Note: the PDK is modified. The flow below ran on IHP SG13G2 with a modified .lib file, in which the cells' delays, pin capacitances and power were randomly rescaled. The results are therefore not those of the original IHP SG13G2. The other PDK files (.lef, .gds, wire RC) are unchanged.

**src/rtl/dot_product_sequencer.sv**
```systemverilog
// Job sequencer for a single MAC unit: clears the accumulator, streams operand pairs,
// waits for the final sum and returns it over a valid/ready result port.
module dot_product_sequencer #(
    parameter int DATA_WIDTH = 8,
    parameter int ACC_WIDTH  = 16,
    parameter int LEN_WIDTH  = 8
) (
    input  logic                  clk,
    input  logic                  reset,
    input  logic                  start,
    input  logic [LEN_WIDTH-1:0]  vec_len,
    input  logic                  in_valid,
    output logic                  in_ready,
    input  logic [DATA_WIDTH-1:0] in_b,
    input  logic [DATA_WIDTH-1:0] in_c,
    output logic [DATA_WIDTH-1:0] mac_b,
    output logic [DATA_WIDTH-1:0] mac_c,
    output logic                  mac_clear,
    output logic                  mac_output_signal,
    input  logic [ACC_WIDTH-1:0]  mac_result,
    output logic                  out_valid,
    input  logic                  out_ready,
    output logic [ACC_WIDTH-1:0]  out_data,
    output logic                  busy
);

    typedef enum logic [2:0] {
        IDLE,
        CLEAR,
        FEED,
        DRAIN,
        OUT
    } state_t;

    state_t                state_q;
    logic [LEN_WIDTH-1:0]  len_q;
    logic [LEN_WIDTH-1:0]  count_q;
    logic [DATA_WIDTH-1:0] mac_b_q;
    logic [DATA_WIDTH-1:0] mac_c_q;
    logic                  mac_clear_q;
    logic                  out_valid_q;
    logic [ACC_WIDTH-1:0]  out_data_q;

    // The MAC adds every clock, so operands default to zero unless a beat lands.
    always_ff @(posedge clk or posedge reset) begin
        if (reset) begin
            state_q     <= IDLE;
            len_q       <= '0;
            count_q     <= '0;
            mac_b_q     <= '0;
            mac_c_q     <= '0;
            mac_clear_q <= 1'b0;
            out_valid_q <= 1'b0;
            out_data_q  <= '0;
        end else begin
            mac_b_q     <= '0;
            mac_c_q     <= '0;
            mac_clear_q <= 1'b0;
            unique case (state_q)
                IDLE: begin
                    if (start) begin
                        len_q       <= vec_len;
                        count_q     <= '0;
                        mac_clear_q <= 1'b1;
                        state_q     <= CLEAR;
                    end
                end
                CLEAR: begin
                    state_q <= (len_q != '0) ? FEED : DRAIN;
                end
                FEED: begin
                    if (in_valid) begin
                        mac_b_q <= in_b;
                        mac_c_q <= in_c;
                        count_q <= count_q + LEN_WIDTH'(1);
                        if (count_q == len_q - LEN_WIDTH'(1)) begin
                            state_q <= DRAIN;
                        end
                    end
                end
                DRAIN: begin
                    out_data_q  <= mac_result;
                    out_valid_q <= 1'b1;
                    state_q     <= OUT;
                end
                OUT: begin
                    if (out_ready) begin
                        out_valid_q <= 1'b0;
                        state_q     <= IDLE;
                    end
                end
                default: begin
                    state_q <= IDLE;
                end
            endcase
        end
    end

    assign in_ready          = (state_q == FEED);
    assign busy              = (state_q != IDLE);
    assign mac_output_signal = (state_q == DRAIN);
    assign mac_b             = mac_b_q;
    assign mac_c             = mac_c_q;
    assign mac_clear         = mac_clear_q;
    assign out_valid         = out_valid_q;
    assign out_data          = out_data_q;

endmodule

```
**config.mk**
```make
export PLATFORM = ihp-sg13g2
export DESIGN_NAME = dot_product_sequencer
export DESIGN_NICKNAME = d
export VERILOG_FILES = /design/src/rtl/dot_product_sequencer.sv
export SDC_FILE = /design/constraint.sdc
export NUM_CORES = 1
export LEC_CHECK = 0
export ABC_AREA = 0
export BUFFER_PORTS_ARGS = -buffer_cell sg13g2_buf_2
export CAP_MARGIN = 20
export CORE_UTILIZATION = 51
export CTS_CLUSTER_SIZE = 8
export DETAILED_ROUTE_END_ITERATION = 16
export GPL_TIMING_DRIVEN = 0
export LIB_FILES = /design/modified/sg13g2_stdcell_typ_1p20V_25C.lib
export PLACE_DENSITY = 0.82
export SYNTH_ARGS = -nofsm -noshare
export SYNTH_HDL_FRONTEND = slang
export SYNTH_SLANG_ARGS = --single-unit
```
**constraint.sdc**
```tcl
create_clock -name clk -period 1.7 [get_ports clk]
set_input_delay 0 -clock clk [delete_from_list [all_inputs] [get_ports clk]]
set_output_delay 0 -clock clk [all_outputs]
set_load 0.02 [all_outputs]
```
**ihp-sg13g2_excerpts/config.mk**
```make
# From ihp-sg13g2/config.mk (excerpt)
# A value set with ?= is a default, which the design's own settings replace.
export DONT_USE_CELLS += \
sg13g2_lgcp_1 \
sg13g2_sighold \
sg13g2_slgcp_1 \
sg13g2_dfrbp_2
export IO_PLACER_V ?= Metal2
export IO_PLACER_H ?= Metal3
export MIN_ROUTING_LAYER    ?= Metal2
export MAX_ROUTING_LAYER    ?= Metal5
```
**ihp-sg13g2_excerpts/tech.lef**
```lef
# From ihp-sg13g2/lef/sg13g2_tech.lef (excerpt)
LAYER Metal1
  TYPE ROUTING ;
  DIRECTION HORIZONTAL ;
  PITCH 0.42 ;
  WIDTH 0.16 ;
END Metal1
LAYER Metal2
  TYPE ROUTING ;
  DIRECTION VERTICAL ;
  PITCH 0.48 ;
  WIDTH 0.20 ;
END Metal2
LAYER Metal3
  TYPE ROUTING ;
  DIRECTION HORIZONTAL ;
  PITCH 0.42 ;
  WIDTH 0.20 ;
END Metal3
LAYER Metal4
  TYPE ROUTING ;
  DIRECTION VERTICAL ;
  PITCH 0.48 ;
  WIDTH 0.20 ;
END Metal4
LAYER Metal5
  TYPE ROUTING ;
  DIRECTION HORIZONTAL ;
  PITCH 0.42 ;
  WIDTH 0.20 ;
END Metal5
# From ihp-sg13g2/lef/sg13g2_stdcell.lef (excerpt)
SITE CoreSite
  CLASS CORE ;
  SIZE 0.48 BY 3.78 ;
END CoreSite
```
**ihp-sg13g2_excerpts/setRC.tcl**
```tcl
# From ihp-sg13g2/setRC.tcl (excerpt)
# kohm/um and pF/um, for estimates until the routed wires are extracted.
set_layer_rc -layer Metal2 -resistance 2.53519E-03 -capacitance 1.69121E-04
set_layer_rc -layer Metal3 -resistance 1.54329E-03 -capacitance 1.82832E-04
set_layer_rc -layer Metal4 -resistance 6.31424E-04 -capacitance 1.66454E-04
set_layer_rc -layer Metal5 -resistance 6.84051E-04 -capacitance 8.57431E-05
set_wire_rc -signal -resistance 2.07259E-03 -capacitance 1.73072E-04
set_wire_rc -clock -resistance 2.48603E-03 -capacitance 1.44812E-04
```
**ihp-sg13g2_excerpts/modified/cells.lib**
```liberty
/* Modified .lib (not the original IHP SG13G2 values) */
/* An excerpt, not the whole library; the values are the modified ones that the flow read. Cells:
   for some kinds of gate, the type with the most instances after synthesis of run 1. It also covers
   part of the worst setup path after layout of run 1. Some of that path's arcs have their delay
   table, with only the index points near the path's slews and loads. The other tables are samples,
   cut to their first index points. Everything else is left out. */
/* /design/modified/sg13g2_stdcell_typ_1p20V_25C.lib (modified) */
library (sg13g2_stdcell_typ_1p20V_25C) {
  delay_model : table_lookup;
  capacitive_load_unit (1,pf);
  leakage_power_unit : "1pW";
  time_unit : "1ns";
  voltage_unit : "1V";
  input_threshold_pct_fall : 50;
  input_threshold_pct_rise : 50;
  nom_voltage : 1.2;
  output_threshold_pct_fall : 50;
  output_threshold_pct_rise : 50;
  slew_lower_threshold_pct_fall : 20;
  slew_lower_threshold_pct_rise : 20;
  slew_upper_threshold_pct_fall : 80;
  slew_upper_threshold_pct_rise : 80;
  power_lut_template (POWER_7x7ds1) {
    variable_1 : input_transition_time;
    variable_2 : total_output_net_capacitance;
  }
  lu_table_template (TIMING_DELAY_7x7ds1) {
    variable_1 : input_net_transition;
    variable_2 : total_output_net_capacitance;
  }
  power_lut_template (passive_POWER_7x1ds1) {
    variable_1 : input_transition_time;
  }
  cell (sg13g2_a221oi_1) {
    area : 14.5152;
    cell_leakage_power : 132.599;
    pin (Y) {
      direction : "output";
      function : "!((A1*A2)+(B1*B2)+C1)";
      max_capacitance : 0.3;
      timing () {
        related_pin : "A1";
        timing_sense : negative_unate;
        timing_type : combinational;
        cell_rise (TIMING_DELAY_7x7ds1) {
          index_1 ("0.0186, 0.0966");
          index_2 ("0.001, 0.0234, 0.039");
          values ( \
            "0.146302, 0.42107, 0.609542", \
            "0.185138, 0.462786, 0.651727" \
          );
        }
      }
    }
    pin (A1) {
      direction : "input";
      capacitance : 0.00210625;
      rise_capacitance : 0.00208829;
      fall_capacitance : 0.00212421;
    }
    pin (A2) {
      direction : "input";
      capacitance : 0.00213175;
      rise_capacitance : 0.00216604;
      fall_capacitance : 0.00209747;
    }
    pin (B1) {
      direction : "input";
      capacitance : 0.00207642;
      rise_capacitance : 0.00207051;
      fall_capacitance : 0.00208232;
    }
    pin (B2) {
      direction : "input";
      capacitance : 0.00214462;
      rise_capacitance : 0.00219053;
      fall_capacitance : 0.00209872;
    }
    pin (C1) {
      direction : "input";
      capacitance : 0.00202769;
      rise_capacitance : 0.00208269;
      fall_capacitance : 0.00197269;
    }
  }
  cell (sg13g2_and2_1) {
    area : 9.072;
    cell_leakage_power : 165.132;
    pin (X) {
      direction : "output";
      function : "(A*B)";
      max_capacitance : 0.3;
      timing () {
        related_pin : "A";
        timing_sense : positive_unate;
        timing_type : combinational;
        cell_rise (TIMING_DELAY_7x7ds1) {
          index_1 ("0.0186, 0.0966, 0.174");
          index_2 ("0.001, 0.0234");
          values ( \
            "0.0848608, 0.172905", \
            "0.126064, 0.215354", \
            "0.153102, 0.24345" \
          );
        }
      }
      internal_power () {
        related_pin : "B";
        rise_power (POWER_7x7ds1) {
          index_1 ("0.0186, 0.0966");
          index_2 ("0.001, 0.0234, 0.039");
          values ( \
            "0.00778735, 0.00818844, 0.00819078", \
            "0.00754167, 0.00790071, 0.00799671" \
          );
        }
      }
    }
    pin (A) {
      direction : "input";
      capacitance : 0.00231373;
      rise_capacitance : 0.00231538;
      fall_capacitance : 0.00231207;
    }
    pin (B) {
      direction : "input";
      capacitance : 0.00230787;
      rise_capacitance : 0.00235644;
      fall_capacitance : 0.00225929;
    }
  }
  cell (sg13g2_buf_2) {
    area : 9.072;
    pin (X) {
      direction : "output";
      function : "A";
      max_capacitance : 0.6;
      timing () {
        related_pin : "A";
        timing_sense : positive_unate;
        timing_type : combinational;
        cell_fall (TIMING_DELAY_7x7ds1) {
          index_1 ("0.0186, 0.0966");
          index_2 ("0.0468, 0.078");
          values ( \
            "0.151984, 0.195555", \
            "0.198585, 0.242261" \
          );
        }
      }
    }
    pin (A) {
      direction : "input";
      capacitance : 0.00209541;
      rise_capacitance : 0.0021304;
      fall_capacitance : 0.00206042;
    }
  }
  cell (sg13g2_buf_4) {
    area : 14.5152;
    cell_leakage_power : 438.56;
    pin (X) {
      direction : "output";
      function : "A";
      max_capacitance : 1.2;
    }
    pin (A) {
      direction : "input";
      capacitance : 0.00296172;
      rise_capacitance : 0.00308736;
      fall_capacitance : 0.00283609;
    }
  }
  cell (sg13g2_dfrbpq_1) {
    area : 48.9888;
    cell_leakage_power : 597.304;
    pin (Q) {
      direction : "output";
      function : "IQ";
      max_capacitance : 0.3;
      timing () {
        related_pin : "CLK";
        timing_sense : non_unate;
        timing_type : rising_edge;
        cell_rise (TIMING_DELAY_7x7ds1) {
          index_1 ("0.0186, 0.0966");
          index_2 ("0.0234, 0.039");
          values ( \
            "0.192754, 0.230439", \
            "0.225941, 0.263727" \
          );
        }
      }
    }
    pin (CLK) {
      direction : "input";
      capacitance : 0.00252041;
      rise_capacitance : 0.00270211;
      fall_capacitance : 0.00230842;
      internal_power () {
        rise_power (passive_POWER_7x1ds1) {
          index_1 ("0.0186, 0.0966");
          values ( \
            "0.0110468, 0.0106605" \
          );
        }
      }
    }
    pin (D) {
      direction : "input";
      capacitance : 0.00129185;
      rise_capacitance : 0.00128267;
      fall_capacitance : 0.00130105;
    }
    pin (RESET_B) {
      direction : "input";
      capacitance : 0.00462886;
      rise_capacitance : 0.0046379;
      fall_capacitance : 0.00462133;
    }
    ff (IQ,IQN) {
      clear : "RESET_B'";
      clocked_on : "CLK";
      next_state : "D";
    }
  }
  cell (sg13g2_inv_1) {
    area : 5.4432;
    cell_leakage_power : 85.6844;
    pin (Y) {
      direction : "output";
      function : "!(A)";
      max_capacitance : 0.3;
      timing () {
        related_pin : "A";
        timing_sense : negative_unate;
        timing_type : combinational;
        cell_rise (TIMING_DELAY_7x7ds1) {
          index_1 ("0.0966, 0.174, 0.3294");
          index_2 ("0.001, 0.0234, 0.039");
          values ( \
            "0.0525801, 0.16814, 0.227491", \
            "0.0652863, 0.21256, 0.278833", \
            "0.081114, 0.281275, 0.364866" \
          );
        }
      }
    }
    pin (A) {
      direction : "input";
      capacitance : 0.00226529;
      rise_capacitance : 0.00230617;
      fall_capacitance : 0.00222441;
    }
  }
  cell (sg13g2_mux2_1) {
    area : 18.144;
    cell_leakage_power : 443.41;
    pin (X) {
      direction : "output";
      function : "(!S*A0)+(S*A1)";
      max_capacitance : 0.3;
      timing () {
        related_pin : "A0";
        timing_sense : positive_unate;
        timing_type : combinational;
        cell_rise (TIMING_DELAY_7x7ds1) {
          index_1 ("0.0186, 0.0966");
          index_2 ("0.001, 0.0234, 0.039");
          values ( \
            "0.101869, 0.192928, 0.250164", \
            "0.147661, 0.239148, 0.296509" \
          );
        }
      }
      internal_power () {
        related_pin : "S";
        rise_power (POWER_7x7ds1) {
          index_1 ("0.0186, 0.0966");
          index_2 ("0.001, 0.0234");
          values ( \
            "0.00698911, 0.00728217", \
            "0.00691878, 0.00719698" \
          );
        }
      }
    }
    pin (A0) {
      direction : "input";
      capacitance : 0.0030308;
      rise_capacitance : 0.00307708;
      fall_capacitance : 0.00298451;
    }
    pin (A1) {
      direction : "input";
      capacitance : 0.00314422;
      rise_capacitance : 0.00319032;
      fall_capacitance : 0.00309813;
    }
    pin (S) {
      direction : "input";
      capacitance : 0.00550484;
      rise_capacitance : 0.00555528;
      fall_capacitance : 0.00545439;
    }
  }
  cell (sg13g2_nand2_1) {
    area : 7.2576;
    cell_leakage_power : 87.7452;
    pin (Y) {
      direction : "output";
      function : "!(A*B)";
      max_capacitance : 0.3;
      timing () {
        related_pin : "B";
        timing_sense : negative_unate;
        timing_type : combinational;
        cell_fall (TIMING_DELAY_7x7ds1) {
          index_1 ("0.0186, 0.0966");
          index_2 ("0.001, 0.0234");
          values ( \
            "0.0340091, 0.12433", \
            "0.0579036, 0.160108" \
          );
        }
      }
    }
    pin (A) {
      direction : "input";
      capacitance : 0.00230874;
      rise_capacitance : 0.00234211;
      fall_capacitance : 0.00227538;
    }
    pin (B) {
      direction : "input";
      capacitance : 0.0023825;
      rise_capacitance : 0.00247682;
      fall_capacitance : 0.00228816;
    }
  }
  cell (sg13g2_nor2_1) {
    area : 7.2576;
    cell_leakage_power : 92.0451;
    pin (Y) {
      direction : "output";
      function : "!(A+B)";
      max_capacitance : 0.3;
    }
    pin (A) {
      direction : "input";
      capacitance : 0.00301027;
      rise_capacitance : 0.00298206;
      fall_capacitance : 0.00303849;
    }
    pin (B) {
      direction : "input";
      capacitance : 0.00288987;
      rise_capacitance : 0.00296284;
      fall_capacitance : 0.00281689;
    }
  }
  cell (sg13g2_nor2b_2) {
    area : 12.7008;
    pin (Y) {
      direction : "output";
      function : "!(A+!B_N)";
      max_capacitance : 0.6;
      timing () {
        related_pin : "B_N";
        timing_sense : positive_unate;
        timing_type : combinational;
        cell_rise (TIMING_DELAY_7x7ds1) {
          index_1 ("0.0966, 0.174");
          index_2 ("0.001, 0.0468");
          values ( \
            "0.151559, 0.327765", \
            "0.184379, 0.361616" \
          );
        }
      }
    }
    pin (A) {
      direction : "input";
      capacitance : 0.00561493;
      rise_capacitance : 0.0057697;
      fall_capacitance : 0.00546018;
    }
    pin (B_N) {
      direction : "input";
      capacitance : 0.00265367;
      rise_capacitance : 0.00269777;
      fall_capacitance : 0.00260956;
    }
  }
  cell (sg13g2_o21ai_1) {
    area : 9.072;
    cell_leakage_power : 234.284;
    pin (Y) {
      direction : "output";
      function : "!((A1+A2)*B1)";
      max_capacitance : 0.3;
      timing () {
        related_pin : "A1";
        timing_sense : negative_unate;
        timing_type : combinational;
        cell_rise (TIMING_DELAY_7x7ds1) {
          index_1 ("0.0186, 0.0966, 0.174");
          index_2 ("0.001, 0.0234");
          values ( \
            "0.0594889, 0.199028", \
            "0.08486, 0.227868", \
            "0.101357, 0.252551" \
          );
        }
      }
    }
    pin (A1) {
      direction : "input";
      capacitance : 0.00310183;
      rise_capacitance : 0.00318705;
      fall_capacitance : 0.00301661;
    }
    pin (A2) {
      direction : "input";
      capacitance : 0.00307335;
      rise_capacitance : 0.00324534;
      fall_capacitance : 0.00290137;
    }
    pin (B1) {
      direction : "input";
      capacitance : 0.00295286;
      rise_capacitance : 0.00303565;
      fall_capacitance : 0.00287007;
    }
  }
  cell (sg13g2_or2_1) {
    area : 9.072;
    cell_leakage_power : 209.109;
    pin (X) {
      direction : "output";
      function : "(A+B)";
      max_capacitance : 0.3;
      timing () {
        related_pin : "A";
        timing_sense : positive_unate;
        timing_type : combinational;
        cell_rise (TIMING_DELAY_7x7ds1) {
          index_1 ("0.0186, 0.0966, 0.174");
          index_2 ("0.001, 0.0234");
          values ( \
            "0.045657, 0.0990962", \
            "0.0757596, 0.129623", \
            "0.0951726, 0.14974" \
          );
        }
      }
    }
    pin (A) {
      direction : "input";
      capacitance : 0.0021725;
      rise_capacitance : 0.00216418;
      fall_capacitance : 0.00218081;
    }
    pin (B) {
      direction : "input";
      capacitance : 0.00202147;
      rise_capacitance : 0.00206708;
      fall_capacitance : 0.00197584;
    }
  }
  cell (sg13g2_xor2_1) {
    area : 14.5152;
    cell_leakage_power : 182.969;
    pin (X) {
      direction : "output";
      function : "(A^B)";
      max_capacitance : 0.3;
      timing () {
        related_pin : "A";
        timing_sense : non_unate;
        timing_type : combinational;
        cell_rise (TIMING_DELAY_7x7ds1) {
          index_1 ("0.0186, 0.0966, 0.174");
          index_2 ("0.001, 0.0234, 0.039");
          values ( \
            "0.0692969, 0.224987, 0.331619", \
            "0.103061, 0.264045, 0.371024", \
            "0.123723, 0.296923, 0.404798" \
          );
        }
      }
    }
    pin (A) {
      direction : "input";
      capacitance : 0.0053431;
      rise_capacitance : 0.00540669;
      fall_capacitance : 0.0052795;
    }
    pin (B) {
      direction : "input";
      capacitance : 0.00477612;
      rise_capacitance : 0.0048516;
      fall_capacitance : 0.00470064;
    }
  }
}
```
The following results are with the modified .lib, not the original.
[The excerpt's cells in the synthesized netlist of run 1]
Instances and area
  dfrbpq_1: number 53, area of all instances 2596.4 um^2
  mux2_1: number 25, area of all instances 453.6 um^2
  and2_1: number 21, area of all instances 190.5 um^2
  nor2_1: number 15, area of all instances 108.9 um^2
  nand2_1: number 9, area of all instances 65.3 um^2
  o21ai_1: number 8, area of all instances 72.6 um^2
  inv_1: number 8, area of all instances 43.5 um^2
  xor2_1: number 7, area of all instances 101.6 um^2
  buf_4: number 3, area of all instances 43.5 um^2
  a221oi_1: number 2, area of all instances 29.0 um^2
  or2_1: number 2, area of all instances 18.1 um^2
  nor2b_2: number 1, area of all instances 12.7 um^2
  buf_2: number 1, area of all instances 9.1 um^2
  types not in the excerpt (16): number 33, area of all instances 391.9 um^2
  total: number 188, area of all instances 4136.8 um^2

[Worst setup path after layout of run 1, arc by arc]
Extracted parasitics: loads include the wires, and delays are computed at the effective capacitance, not at the whole load.
Start of the path
  path type: flip-flop to output port
  clock arrival at the launching flip-flop: 0.2779 ns
Arc by arc
  dfrbpq_1: arc CLK -> Q, edge in and out rise -> rise, input wire delay 0.0000 ns, input slew 0.0543 ns, load capacitance 0.0312 pF, arc delay 0.2264 ns
  nor2b_2: arc B_N -> Y, edge in and out rise -> rise, input wire delay 0.0007 ns, input slew 0.1148 ns, load capacitance 0.0102 pF, arc delay 0.1946 ns
  nand2_1: arc B -> Y, edge in and out rise -> fall, input wire delay 0.0000 ns, input slew 0.0897 ns, load capacitance 0.0036 pF, arc delay 0.0676 ns
  buf_4: arc A -> X, edge in and out fall -> fall, input wire delay 0.0000 ns, input slew 0.0412 ns, load capacitance 0.0147 pF, arc delay 0.1027 ns
  buf_4: arc A -> X, edge in and out fall -> fall, input wire delay 0.0001 ns, input slew 0.0328 ns, load capacitance 0.0549 pF, arc delay 0.1316 ns
  buf_4: arc A -> X, edge in and out fall -> fall, input wire delay 0.0004 ns, input slew 0.0691 ns, load capacitance 0.0216 pF, arc delay 0.1252 ns
  buf_2: arc A -> X, edge in and out fall -> fall, input wire delay 0.0001 ns, input slew 0.0394 ns, load capacitance 0.0533 pF, arc delay 0.1730 ns
  inv_1: arc A -> Y, edge in and out fall -> rise, input wire delay 0.0010 ns, input slew 0.1121 ns, load capacitance 0.0081 pF, arc delay 0.0940 ns
  buf_2: arc A -> X, edge in and out rise -> rise, input wire delay 0.0001 ns, input slew 0.0741 ns, load capacitance 0.0248 pF, arc delay 0.1480 ns
End of the path
  arrival time: 1.5438 ns
  required time: 1.7000 ns
  path slack: 0.1562 ns

The following results are with the modified .lib, not the original.
==> metrics.txt, run 1 <==
num tapcells=0; CP cell instances=nor2b_2, nand2_1, buf_4, buf_4, buf_4, buf_2, inv_1, buf_2; max-fanout violation count=0; largest net degree at the start of global routing=9; normalized max-slew margin=roughly nine tenths; vias per inst=around 5.4; vias in the first global route=1907; synth-to-layout area growth=40.9%; initial antenna violation count=0; Leak Pwr=225 nW; Layout Nets=380; post-synthesis sequential area ratio=roughly 63%; Peak VDD IR=6.18 mV; Final Hold Fails=0; GRT Residual Overflow=0; layout cell share with drive strength beyond 1=31.3%; Pwr Total=between 4 and 5 mW; clk root buf=buf_4; Placeable Area=just under 8000 sq um; clock sink count=53; Max stage delay cell, worst path=dfrbpq_1; Cells after Synth=between 150 and 200; top post-synthesis cells by area=dfrbpq_1 (63%), mux2_1 (11%), and2_1 (4.6%); DRC viols=0; CTS tree=done; DRT antenna net count=0; average size of a mapped cell=between 20 and 25 sq um; Unique masters post-synth=29; Num CTS Buffers=9; post-synth top area share=62.8%; Global Route Usage Sum=slightly above 8%; CP required=1700 ps; CP dominant cell by count=buf_4; Synth area leader=dfrbpq_1; drt total wl=between 9 and 10 mm; Port Buf Inserts=81; num rows=23; critical path endpoint category=primary output; Worst-path clk slew=about 60 ps; Netlist Area Pre-Place=about 4100 sq um; setup violators final=0; syn_nets=233; IO Pins=roughly 80; Routed WL per cell=approximately 27 microns; fmax=0.648 GHz; Ant. Diodes=0; hold crit path type=input pin to flip-flop; die footprint=15600 sq um; final hold slack=approximately 110 ps; initial core utilization=around 53%; Routability Congestion=between 0.4 and 0.5; Synth Flop Type=dfrbpq_1; max incr delay on CP=approximately 230 ps; Filler cells=308; Clock Latency Late Sink=~290 ps; H-tree levels=3; Initial DRT Pass Iterations=4; Slew Viols, Final=0; Worst EP arrival=~1500 ps; Critical Path Fanout Max=8; post-DP HPWL=about 6.1 mm; max-cap violation count=0; Tightest Pin Transition=approximately 300 ps; outcome=finished, final reports clean; final worst-path cycle share=90.8%; chip width=between 100 and 150 microns; Clock Skews=~7.1 ps; chip height=125 microns; crit path launch type=flip-flop; critical path class=flip-flop to primary output; fin crit period=around 1500 ps; Clock Tree Buf Depth=2; power per standard cell area=between 700 and 800 nW/um^2; postcts setup bufs=0; Post-synth top cells=dfrbpq_1 (53), mux2_1 (25), and2_1 (21); synth warn=1; Iter 0 DRT Violations=143; flops & latches, synth=53; RSZ-0062 raised after global routing=false; vias=approximately 1800; top-count cell post-synth=dfrbpq_1; first-pass GRT wire length=~14 mm
## per-layer routing
layer / part of all wire, % / up-vias / global-route usage, % / routed length [microns]
Metal4: 4.3 / 0 / 0.244 / 392
Metal1: - / 966 / - / -
Metal5: 0 / - / 0 / 0
Metal3: 37 / 40 / 10.5 / 3400
Metal2: 58 / 815 / 23.7 / 5350
## cells by family (layout without fill, tap and decap cells)
family / count (synthesis) / in the layout / share of synthesized area (%)
buffers and inverters: 14 / 162 / 3.46
xor gates and xnor gates: 13 / 13 / 4.56
AOI/OAI and AO/OA: 13 / 13 / 3.24
and+or+nand+nor: 70 / 70 / 15.0
muxes: 25 / 25 / 11.0
DFF: 53 / 53 / 62.8
## cells in the final DEF, fill, tap and decap left out, drive strengths merged
| cell | Yosys | final |
|---|---|---|
| a21oi | 1 | 1 |
| mux2 | 25 | 25 |
| dfrbpq | 53 | 53 |
| nor2b | 5 | 5 |
| dlygate4sd3 | 0 | 41 |
| nand3 | 4 | 4 |
| nand4 | 3 | 3 |
| a22oi | 1 | 1 |
| xnor2 | 6 | 6 |
| and2 | 22 | 22 |
| or3 | 1 | 1 |
| o21ai | 8 | 8 |
| inv | 8 | 8 |
| or2 | 2 | 2 |
| a221oi | 2 | 2 |
| nor3 | 2 | 2 |
| nand2b | 3 | 3 |
| and4 | 1 | 1 |
| nor2 | 16 | 16 |
| or4 | 1 | 1 |
| xor2 | 7 | 7 |
| nand2 | 9 | 9 |
| buf | 6 | 113 |
| nor4 | 1 | 1 |
| a21o | 1 | 1 |
## worst paths after layout
| kind | from | to | slack (ps) | depth (start not counted) |
|---|---|---|---|---|
| setup / recovery | state_q[1] | mac_output_signal | 160 | 8 |
| hold / removal | start | len_q[7] | 110 | 5 |
| setup reg to reg | state_q[1] | count_q[2] | 250 | 8 |
| hold reg to reg | out_valid | out_valid | 310 | 2 |
| max in group asynchronous | reset | mac_c[0] | 990 | 5 |
| min in group asynchronous | reset | out_data[9] | 320 | 4 |
## critical path: cells and delay by family (launching register included)
family	cells	cell delay, ps
AND/OR/NAND/NOR	2	260
buffers and inverters	6	770
flip-flops	1	230
## power breakdown
group	total [mW]	switching [mW]	internal, mW
registers	2.44	0.187	2.26
logic	1.21	0.594	0.618
clock network	0.517	0.239	0.278
total	4.17	1.02	3.15
## per-stage QoR
stage	worst slack [ps]	utilization [%]	setup TNS [ps]	area, sq um	std cells
after floorplan	428	-	0	4140	188
after global placement	-32.1	62.4	-1090	4870	269
after detailed placement	23.6	63.7	0	4970	283
after CTS	15.0	74.6	0	5820	336
after global routing	41.9	74.7	0	5830	336
final	156	74.7	0	5830	336
## layout make-up
cell class / instances / area [sq um] / area share [%]
Timing Repair Buffer: 136 / 1520 / 26.0
Multi-Input combinational cell: 121 / 1400 / 24.0
Buffer: 6 / 99.8 / 1.71
Sequential cell: 53 / 2600 / 44.6
Inverter: 8 / 43.5 / 0.747
Clock buffer: 12 / 174 / 2.99
## state kept, by name (all words and copies together), names as in the netlist
register   flops
count_q        8
out_data      16
mac_b          8
out_valid      1
len_q          8
mac_clear      1
mac_c          8
state_q        3
## timing repair
action | 4_1_cts | 5_1_grt
endpoints found under the setup margin | 5 | 9
pin swaps | 0 | 0
hold buffers | 41 | 0
cloned | 0 | 0
resized for setup | 1 | 3
endpoints found under the hold margin | 42 | 0
No activity file was read; power rests on OpenSTA's default activity.
==> run 2, diff against run 1 <==
--- a/config.mk
+++ b/config.mk
@@ -14,6 +14,7 @@
 export GPL_TIMING_DRIVEN = 0
 export LIB_FILES = /design/modified/sg13g2_stdcell_typ_1p20V_25C.lib
 export PLACE_DENSITY = 0.82
+export RECOVER_POWER = 100
 export SYNTH_ARGS = -nofsm -noshare
 export SYNTH_HDL_FRONTEND = slang
 export SYNTH_SLANG_ARGS = --single-unit
The following results are with the modified .lib, not the original.
==> run 2 against run 1 <==
Wire length is 0.35% lower. Global-route usage unchanged. Worst hold slack about the same. First-iteration DRC count up 19%. Fmax rose by 0.54%. Combinational power is 6% lower. Flip-flop and latch count did not move. Final cell count stayed put. Cell area shrank 1.5%. Clock power about the same. Critical path type unchanged. Largest cell class unchanged. Highest routed layer unchanged.
==> metrics.txt, run 2 (synthesis gave the netlist of run 1 again) <==
Sw Share=24.8% (+0.39 points); combinational power share=27.8% (-1.3 points); num tapcells=0 (unchanged); critical path endpoint category=primary output; outcome=finished, final reports clean; CTS tree=done; critical path class=flip-flop to primary output; min-delay src=start; chip height=125 microns (unchanged); clk root buf=buf_4; r2r startpoint=state_q[1]; Critical Path Fanout Max=8 (unchanged); chip width=125 microns (unchanged); fin crit period=1540 ps (-8.31 ps); Layout Nets=380 (unchanged); Tightest Pin Transition=298 ps (+2.30 ps); vias=1820 (-0.055%); Peak VDD IR=5.57 mV (-9.9%); Clock Latency Late Sink=290 ps (about the same); Worst-path clk slew=60 ps (about the same); drt total wl=9.11 mm (-0.35%); fmax=0.651 GHz (+0.54%); Iter 0 DRT Violations=170 (+19%); largest net degree at the start of global routing=9 (unchanged); Hold Crit Depth=5 (unchanged); initial antenna violation count=0 (unchanged); area of the multi-input gates=1390 sq um (-0.39%); post-DP HPWL=6.11 mm (unchanged); power per standard cell area=713 nW/um^2 (-0.42%); Sequential cell area=2600 sq um (unchanged); final worst-path cycle share=90.3% (-0.49 points); DRT antenna net count=0 (unchanged); setup TNS=0 ps (unchanged); clock sink count=53 (unchanged); Pwr Total=4.09 mW (-1.9%); normalized max-slew margin=88.1% (-0.092 points); Routability Congestion=0.467 (unchanged); Num CTS Buffers=9 (unchanged); Clk pwr share=12.7% (+0.3 points); die footprint=15600 sq um (unchanged); worst slack, placed=23.6 ps (unchanged); Worst EP arrival=1540 ps (about the same); Clock Tree Buf Depth=2 (unchanged); setup violators final=0 (unchanged); vias in the first global route=1907 (unchanged); layout cell share with drive strength beyond 1=19.6% (-12 points); Leak Pwr=222 nW (-0.99%); Filler cells=336 (+9.1%); worst reg2reg path depth=7 (-1); Seq pwr share=59.5% (+0.9 points); DRC viols=0 (unchanged); Slew Viols, Final=0 (unchanged); Ant. Diodes=0 (unchanged); max reg flops=16 (unchanged); num rows=23 (unchanged); vias per inst=5.42 (about the same); setup slack after layout=165 ps (+8.31 ps); initial core utilization=53.0% (unchanged); Initial DRT Pass Iterations=4 (unchanged); Internal=3.08 mW (-2.4%); first-pass GRT wire length=13.7 mm (unchanged); Clock Skews=9.02 ps (+1.89 ps); sw power=1.02 mW (-0.34%); max-cap violation count=0 (unchanged); Routed WL per cell=27.1 microns (-0.35%); max-fanout violation count=0 (unchanged); crit path launch type=flip-flop; IO Pins=82 (unchanged); Global Route Usage Sum=8.18% (unchanged); synth-to-layout area growth=38.8%; Port Buf Inserts=81 (unchanged); Final Hold Fails=0 (unchanged); CP required=1700 ps (about the same); H-tree levels=3 (unchanged); most frequent cells in the layout=dfrbpq_1 (53), buf_1 (48), buf_2 (48); RSZ-0062 raised after global routing=false; Placeable Area=7800 sq um (unchanged); commonest non-fill, non-tap cell in the layout=dfrbpq_1; GRT Residual Overflow=0 (unchanged); Critical path origin=state_q[1]; hold crit path type=input pin to flip-flop
run 2: worst paths after layout:
kind | to | slack (ps)
hold / removal | len_q[7] | 110
setup / recovery | mac_output_signal | 160
hold reg to reg | out_valid | 310
min in group asynchronous | out_data[9] | 330
max in group asynchronous | mac_c[0] | 980
setup reg to reg | mac_b[6] | 230
run 2: metal layers:
metal / global-route usage [%] / routed length, microns / part of all wire (%)
Metal3: 10.5 / 3370 / 37
Metal4: 0.244 / 222 / 2.4
Metal2: 23.7 / 5520 / 61
Metal5: 0 / 0 / 0
run 2: area by class of cell:
| type | count | area share, % |
|---|---|---|
| Buffer | 6 | 1.42 |
| Clock buffer | 12 | 3.03 |
| Inverter | 8 | 0.759 |
| Multi-Input combinational cell | 121 | 24.2 |
| Sequential cell | 53 | 45.2 |
| Timing Repair Buffer | 136 | 25.3 |
run 2: power by group through the flow:
stage          Combinational [mW]  Clock (mW)  Sequential, mW
6_report                     1.14       0.519            2.44
5_1_grt                      1.26       0.570            2.47
4_1_cts                      1.20       0.525            2.43
3_5_place_dp                 1.13           0            2.46
3_3_place_gp                 1.08           0            2.45
2_1_floorplan               0.561           0            2.58
run 2: stage by stage:
step / util (%) / hold slack, ps / std cells / area [sq um]
4_1_cts: 74.6 / 57.2 / 336 / 5820
5_1_grt: 73.6 / 106 / 336 / 5740
2_1_floorplan: - / 83.7 / 188 / 4140
3_3_place_gp: 62.4 / 162 / 269 / 4870
3_5_place_dp: 63.7 / 169 / 283 / 4970
6_report: 73.6 / 107 / 336 / 5740
run 2: repair_timing:
item,in CTS,in global routing
endpoints found under the setup margin,5,9
setup buffers,0,0
hold endpoints to repair,42,0
cloned,0,0
resized for setup,1,3
hold buffers,41,0
run 2: worst max-delay path, cell delays in order, from the launching register on:
cell      delay, ps
dfrbpq_1        220
nor2b_2         190
nand2_1          70
buf_4           100
buf_4           130
buf_4           130
buf_2           170
inv_1            90
buf_2           150
